$ cat src/rtl/calc_alu_sequencer.sv
// rtl/calc_alu_sequencer.sv - fixed-point add/sub/mul/div sequencer with shared restoring divider
// Optional rounding in the divider: define CALC_SEQ_ROUND_EN.
module calc_alu_sequencer #(
    parameter int SCALE = 1000
) (
    input  logic        clk,
    input  logic        rst_n,
    input  logic        start,
    input  logic [1:0]  op,
    input  logic [34:0] a,
    input  logic [24:0] b,
    output logic        busy,
    output logic        done,
    output logic [34:0] result,
    output logic        error
);
    typedef enum logic [2:0] {IDLE, LOAD, MUL, DIV, CHECK, DONE} state_t;

    localparam logic [1:0]  OP_ADD  = 2'd0;
    localparam logic [1:0]  OP_SUB  = 2'd1;
    localparam logic [1:0]  OP_MUL  = 2'd2;
    localparam logic [63:0] SCALE_W = 64'(SCALE);
    localparam logic signed [63:0] MAX_VAL = 64'sd9999000;
    localparam logic signed [63:0] MIN_VAL = -64'sd999000;

    state_t       r_state, w_next;
    logic [1:0]   r_op;
    logic [34:0]  r_a;
    logic [24:0]  r_b;
    logic         r_neg;
    logic [6:0]   r_cnt;
    logic [63:0]  r_mcand;
    logic [24:0]  r_mplier;
    logic [63:0]  r_prod;
    logic [63:0]  r_quo;
    logic [63:0]  r_rem;
    logic [63:0]  r_div;
    logic [63:0]  r_sum;
    logic [34:0]  r_result;
    logic         r_error;

    logic [34:0]  w_abs_a;
    logic [24:0]  w_abs_b;
    logic [63:0]  w_a_ext, w_b_ext;
    logic [63:0]  w_prod_nx;
    logic [64:0]  w_rem_sh;
    logic         w_ge;
    logic [63:0]  w_rem_nx;
    logic [63:0]  w_quo_nx;
    logic         w_round;
    logic [63:0]  w_mag;
    logic [63:0]  w_val;
    logic         w_ovf;

    // Two's-complement negate in the operand width: -2^34 maps to unsigned 2^34.
    assign w_abs_a   = r_a[34] ? (~r_a + 35'd1) : r_a;
    assign w_abs_b   = r_b[24] ? (~r_b + 25'd1) : r_b;
    assign w_a_ext   = {{29{r_a[34]}}, r_a};
    assign w_b_ext   = {{39{r_b[24]}}, r_b};
    assign w_prod_nx = r_prod + (r_mplier[0] ? r_mcand : 64'd0);

    assign w_rem_sh  = {r_rem, r_quo[63]};
    assign w_ge      = (w_rem_sh >= {1'b0, r_div});
    assign w_rem_nx  = w_ge ? 64'(w_rem_sh - {1'b0, r_div}) : w_rem_sh[63:0];
    assign w_quo_nx  = {r_quo[62:0], w_ge};

`ifdef CALC_SEQ_ROUND_EN
    assign w_round   = ({r_rem, 1'b0} >= {1'b0, r_div});
`else
    assign w_round   = 1'b0;
`endif
    assign w_mag     = r_quo + {63'd0, w_round};
    assign w_val     = r_op[1] ? (r_neg ? (~w_mag + 64'd1) : w_mag) : r_sum;
    assign w_ovf     = ($signed(w_val) > MAX_VAL) || ($signed(w_val) < MIN_VAL);

    always_ff @(posedge clk or negedge rst_n) begin
        if (!rst_n) r_state <= IDLE;
        else        r_state <= w_next;
    end

    always_comb begin
        w_next = r_state;
        case (r_state)
            IDLE:  if (start) w_next = LOAD;
            LOAD: begin
                case (r_op)
                    OP_ADD, OP_SUB: w_next = CHECK;
                    OP_MUL:         w_next = MUL;
                    default:        w_next = (r_b == 25'd0) ? DONE : DIV;
                endcase
            end
            MUL:   if (r_cnt == 7'd24) w_next = DIV;
            DIV:   if (r_cnt == 7'd63) w_next = CHECK;
            CHECK: w_next = DONE;
            DONE:  w_next = IDLE;
            default: w_next = IDLE;
        endcase
    end

    always_ff @(posedge clk or negedge rst_n) begin
        if (!rst_n) begin
            r_op     <= 2'd0;
            r_a      <= '0;
            r_b      <= '0;
            r_neg    <= 1'b0;
            r_cnt    <= '0;
            r_mcand  <= '0;
            r_mplier <= '0;
            r_prod   <= '0;
            r_quo    <= '0;
            r_rem    <= '0;
            r_div    <= '0;
            r_sum    <= '0;
            r_result <= '0;
            r_error  <= 1'b0;
        end else begin
            case (r_state)
                IDLE: if (start) begin
                    r_op    <= op;
                    r_a     <= a;
                    r_b     <= b;
                    r_error <= 1'b0;
                end
                LOAD: begin
                    r_neg <= r_a[34] ^ r_b[24];
                    r_cnt <= '0;
                    case (r_op)
                        OP_ADD: r_sum <= w_a_ext + w_b_ext;
                        OP_SUB: r_sum <= w_a_ext - w_b_ext;
                        OP_MUL: begin
                            r_mcand  <= {29'd0, w_abs_a};
                            r_mplier <= w_abs_b;
                            r_prod   <= '0;
                        end
                        default: begin
                            if (r_b == 25'd0) begin
                                r_error  <= 1'b1;
                                r_result <= '0;
                            end else begin
                                r_quo <= {29'd0, w_abs_a} * SCALE_W;
                                r_div <= {39'd0, w_abs_b};
                                r_rem <= '0;
                            end
                        end
                    endcase
                end
                MUL: begin
                    // Final product is handed straight to the divider to rescale by SCALE.
                    if (r_cnt == 7'd24) begin
                        r_quo <= w_prod_nx;
                        r_div <= SCALE_W;
                        r_rem <= '0;
                        r_cnt <= '0;
                    end else begin
                        r_cnt <= r_cnt + 7'd1;
                    end
                    r_prod   <= w_prod_nx;
                    r_mcand  <= {r_mcand[62:0], 1'b0};
                    r_mplier <= {1'b0, r_mplier[24:1]};
                end
                DIV: begin
                    r_quo <= w_quo_nx;
                    r_rem <= w_rem_nx;
                    r_cnt <= r_cnt + 7'd1;
                end
                CHECK: begin
                    r_error  <= w_ovf;
                    r_result <= w_ovf ? 35'd0 : w_val[34:0];
                end
                default: ;
            endcase
        end
    end

    assign busy   = (r_state != IDLE);
    assign done   = (r_state == DONE);
    assign result = r_result;
    assign error  = r_error;
endmodule

$ cat config.mk
export PLATFORM = asap7
export DESIGN_NAME = calc_alu_sequencer
export DESIGN_NICKNAME = d
export VERILOG_FILES = /design/src/rtl/calc_alu_sequencer.sv
export SDC_FILE = /design/constraint.sdc
export NUM_CORES = 2
export LEC_CHECK = 0
export BUFFER_PORTS_ARGS = -buffer_cell BUFx2_ASAP7_75t_R
export CORE_MARGIN = 1
export CORE_UTILIZATION = 25
export CORNER = TC
export DETAILED_ROUTE_END_ITERATION = 6
export MAX_ROUTING_LAYER = M5
export PLACE_DENSITY = 0.5
export SLEW_MARGIN = 5
export SYNTH_ARGS = -nofsm -noshare
export SYNTH_HDL_FRONTEND = slang
export SYNTH_SLANG_ARGS = --single-unit
$ cat constraint.sdc
# times in ps, capacitances in fF
create_clock -name clk -period 2210 [get_ports clk]
set_clock_uncertainty 15 [all_clocks]
set_input_delay 110.5 -clock clk [delete_from_list [all_inputs] [get_ports clk]]
set_output_delay 110.5 -clock clk [all_outputs]
set_load 2 [all_outputs]
==> impl_results.md <==
* Status: finished, final reports clean
* Post-CTS resize count at 0
* CP max FO at 16
* Highest Clock Rate at 853 MHz
* Ys flop type: DFFASRHQNx1
* Crit. End Element: flop
* Setup-failing EPs final at 0
* Fillcell total at 9981
* WS Path Type: reg -> reg
* # DRC at 0
* R2R setup slack at 1038 ps
* Core ar. at 0.00224 mm2
* DP Area at 586 um2
* CTS sink cnt at 441
* Post-synthesis adder-cell area fraction at 0.0631
* WL M4 at 1090 um
* H-Tree Depth at 1
* Area grow syn2layout at 7.00%
* Synth unique cells at 50
* CTS tree: built
* GR Util All Layers at 0.0896
* Post-DP HPWL at 10800 um
* Simple-Gate Fraction of Synth Area at 0.191
* WL/cell at 2.90 um
* CTS Buf Count at 29
* Worst skew pair latency at 99 ps
* Die Width at 49.5 um
* WP data required at 2267 ps
* Pre-antenna DRT Iters at 4
* M2 WL at 6290 um
* Yosys reg bits at 441
* Hold_buf cts at 0
* First-pass GRT wire length at 21400 um
* Non-Filler Instances at 4967
* RSZ-0062 raised after global routing: false
* Seq. cell area at 167 um2
* Syn avg cell area at 0.135 um2
* Clock Path Buffers at 3
* Clock-pin transition on the worst setup and hold timing paths at 16 ps
* Root Buffer: BUFx16f
* Top-area cell type share of the netlist area at 0.297
* Final Wtd Congestion at 0.622
* Critical R2R Launch: r_a[1]
* Tcrit/Tclk final at 0.530
* Starting Density at 0.252
* Mapped Area at 564 um2
* RR Endpoint: r_quo[40]
* Setup TNS at 0 ps
* Detailed Route Iter0 Violations at 1057
* Compound-Gate Fraction of Synth Area at 0.246
* Number of global-route vias before repair at 34.8k
* Max-cap viol count at 0
* Multi-input gate area at 360 um2
* Final core utilization at 0.269
* Synth async-reset ratio at 1.00
* Yosys top cell by area: DFFASRHQNx1
* Finished layout cell area at 603 um2
* # IOs at 103
* Rel. slew slack at 0.205
* Largest net degree at the start of global routing at 155
* Vias at 39.8k
* Post-CTS setup buffer count at 0
* Nets at 4704
* R2R cell count at 25
* Die ar. at 0.00245 mm2
* Yosys warning total at 1
* Clock period minus worst slack at 1172 ps
* Share of cells above drive strength 1 at 0.313
* I/O Buffers at 102
* Crit path DAT at 1229 ps
* Hold crit path type: in -> async
* CP startpoint kind: flop
* Synth area leaders: DFFASRHQNx1, XNOR2x2, AO21x1
* Max Slew Vio Count at 0
* Xor and xnor area share after synthesis at 0.139
* Diodes inserted at 0
* Placed instance count at 4913
* Grt ovf at 0
* Final wirelength at 14400 um
* DR vias/cell at 8.01
* DIE HEIGHT at 49.5 um
* Row count at 175
* Fin. Hold Viols at 0
* M3 WL at 6850 um
* Largest family of logic cells by synthesized area: compound AO/OA/AOI/OAI gates
* Seq/Total Area, Yosys at 0.297
* Slew @ Worst Pin at 254 ps
* Routed Antenna Nets at 0
* Cells after Synth at 4173
-- synth_stat cells, types with 15 or more instances --
cell	number
DFFASRHQNx1	441
AO21x1	397
INVx1	356
XNOR2x2	321
BUFx2	263
NOR2x1	228
AND2x2	204
NAND2x1	196
AND3x1	182
XOR2x2	164
AOI21x1	158
OA21x2	150
OR2x2	132
FAx1	130
OAI21x1	118
OA211x2	107
OR3x1	107
OAI22x1	85
AO32x1	75
MAJx2	69
AND4x1	60
AO221x1	33
OA22x2	29
AND5x1	27
AO22x1	16
AOI211x1	15
-- routing by layer --
| metal | global-route usage | vias to the layer above | part of all wire |
|---|---|---|---|
| M6 | - | 0 | 0 |
| M3 | 0.135 | 1689 | 0.48 |
| M2 | 0.178 | 23640 | 0.44 |
| M4 | 0.0161 | 129 | 0.076 |
| M5 | 0.00563 | 0 | 0.012 |
| M1 | - | 14309 | - |
| M7 | - | - | 0 |
-- cells by family (layout without fill, tap and decap cells) --
logic type / count (synthesis) / count (layout)
fa+ha+maj: 199 / 199
simple gates: 1182 / 1182
flops: 441 / 441
buf+inv: 629 / 545
other cells: 1 / 441
xor+xnor: 489 / 489
compound gates: 1232 / 1232
-- layout by cell type, fill, tap and decap left out, drive strengths merged, types with 132 or more instances in the layout --
cell type  netlist  routed
AOI21          158     158
INV            356     362
AND3           184     184
TIEHI            1     441
XOR2           164     164
NAND2          196     196
OA21           150     150
AND2           204     204
DFFASRHQN      441     441
NOR2           228     228
XNOR2          325     325
OR2            132     132
AO21           398     398
BUF            273     181
-- flip-flops by register name (all words and copies together) (netlist names) --
register,flops
r_mcand,64
r_prod,64
r_quo,64
r_rem,64
r_sum,36
r_a,35
r_b,25
r_div,25
r_mplier,25
result,25
r_cnt,7
r_state,3
r_op,2
error,1
r_neg,1
-- worst max path at each step --
stage	startpoint	to	slack, ps
floorplan	r_a[1]	r_quo[40]	1170
global placement	r_a[1]	r_quo[40]	1055
detailed placement	r_a[1]	r_quo[40]	1044
CTS	r_a[1]	r_quo[40]	1038
global route	r_a[1]	r_quo[40]	996
finish	r_a[1]	r_quo[40]	1038
-- cell type report --
| cell class | instances | area share |
|---|---|---|
| Multi-Input combinational cell | 3102 | 0.598 |
| Sequential cell | 441 | 0.277 |
| Tie cell | 441 | 0.0320 |
| Inverter | 356 | 0.0258 |
| Clock buffer | 43 | 0.0234 |
| Tap cell | 438 | 0.0212 |
| Timing Repair Buffer | 138 | 0.0205 |
| Clock inverter | 8 | 0.00215 |
-- critical path, stage by stage (launching register included) --
cell,delay [ps]
DFFASRHQNx1,115
AND4x1,61
AND5x1,56
NOR2x1,16
XNOR2x2,40
INVx1,45
FAx1,73
FAx1,74
FAx1,52
INVx1,20
FAx1,113
XOR2x2,52
OA21x2,20
AND2x2,21
OA211x2,36
OA22x2,31
AO221x1,36
AO21x1,31
AO21x1,32
AO21x1,32
AOI211x1,31
AO21x1,26
AND3x1,29
XNOR2x2,36
OA211x2,32
AOI21x1,14
-- stage by stage --
stage / hold slack [ps] / setup WS [ps]
detailed placement: 42.0 / 1044
floorplan: 39.3 / 1170
global route: 6.76 / 996
CTS: 0.111 / 1038
global placement: 41.7 / 1055
finish: 11.6 / 1038
Power is left out: the tool's default activity adds up to more than one toggle a clock period on the data nets, which glitch-free logic cannot reach.
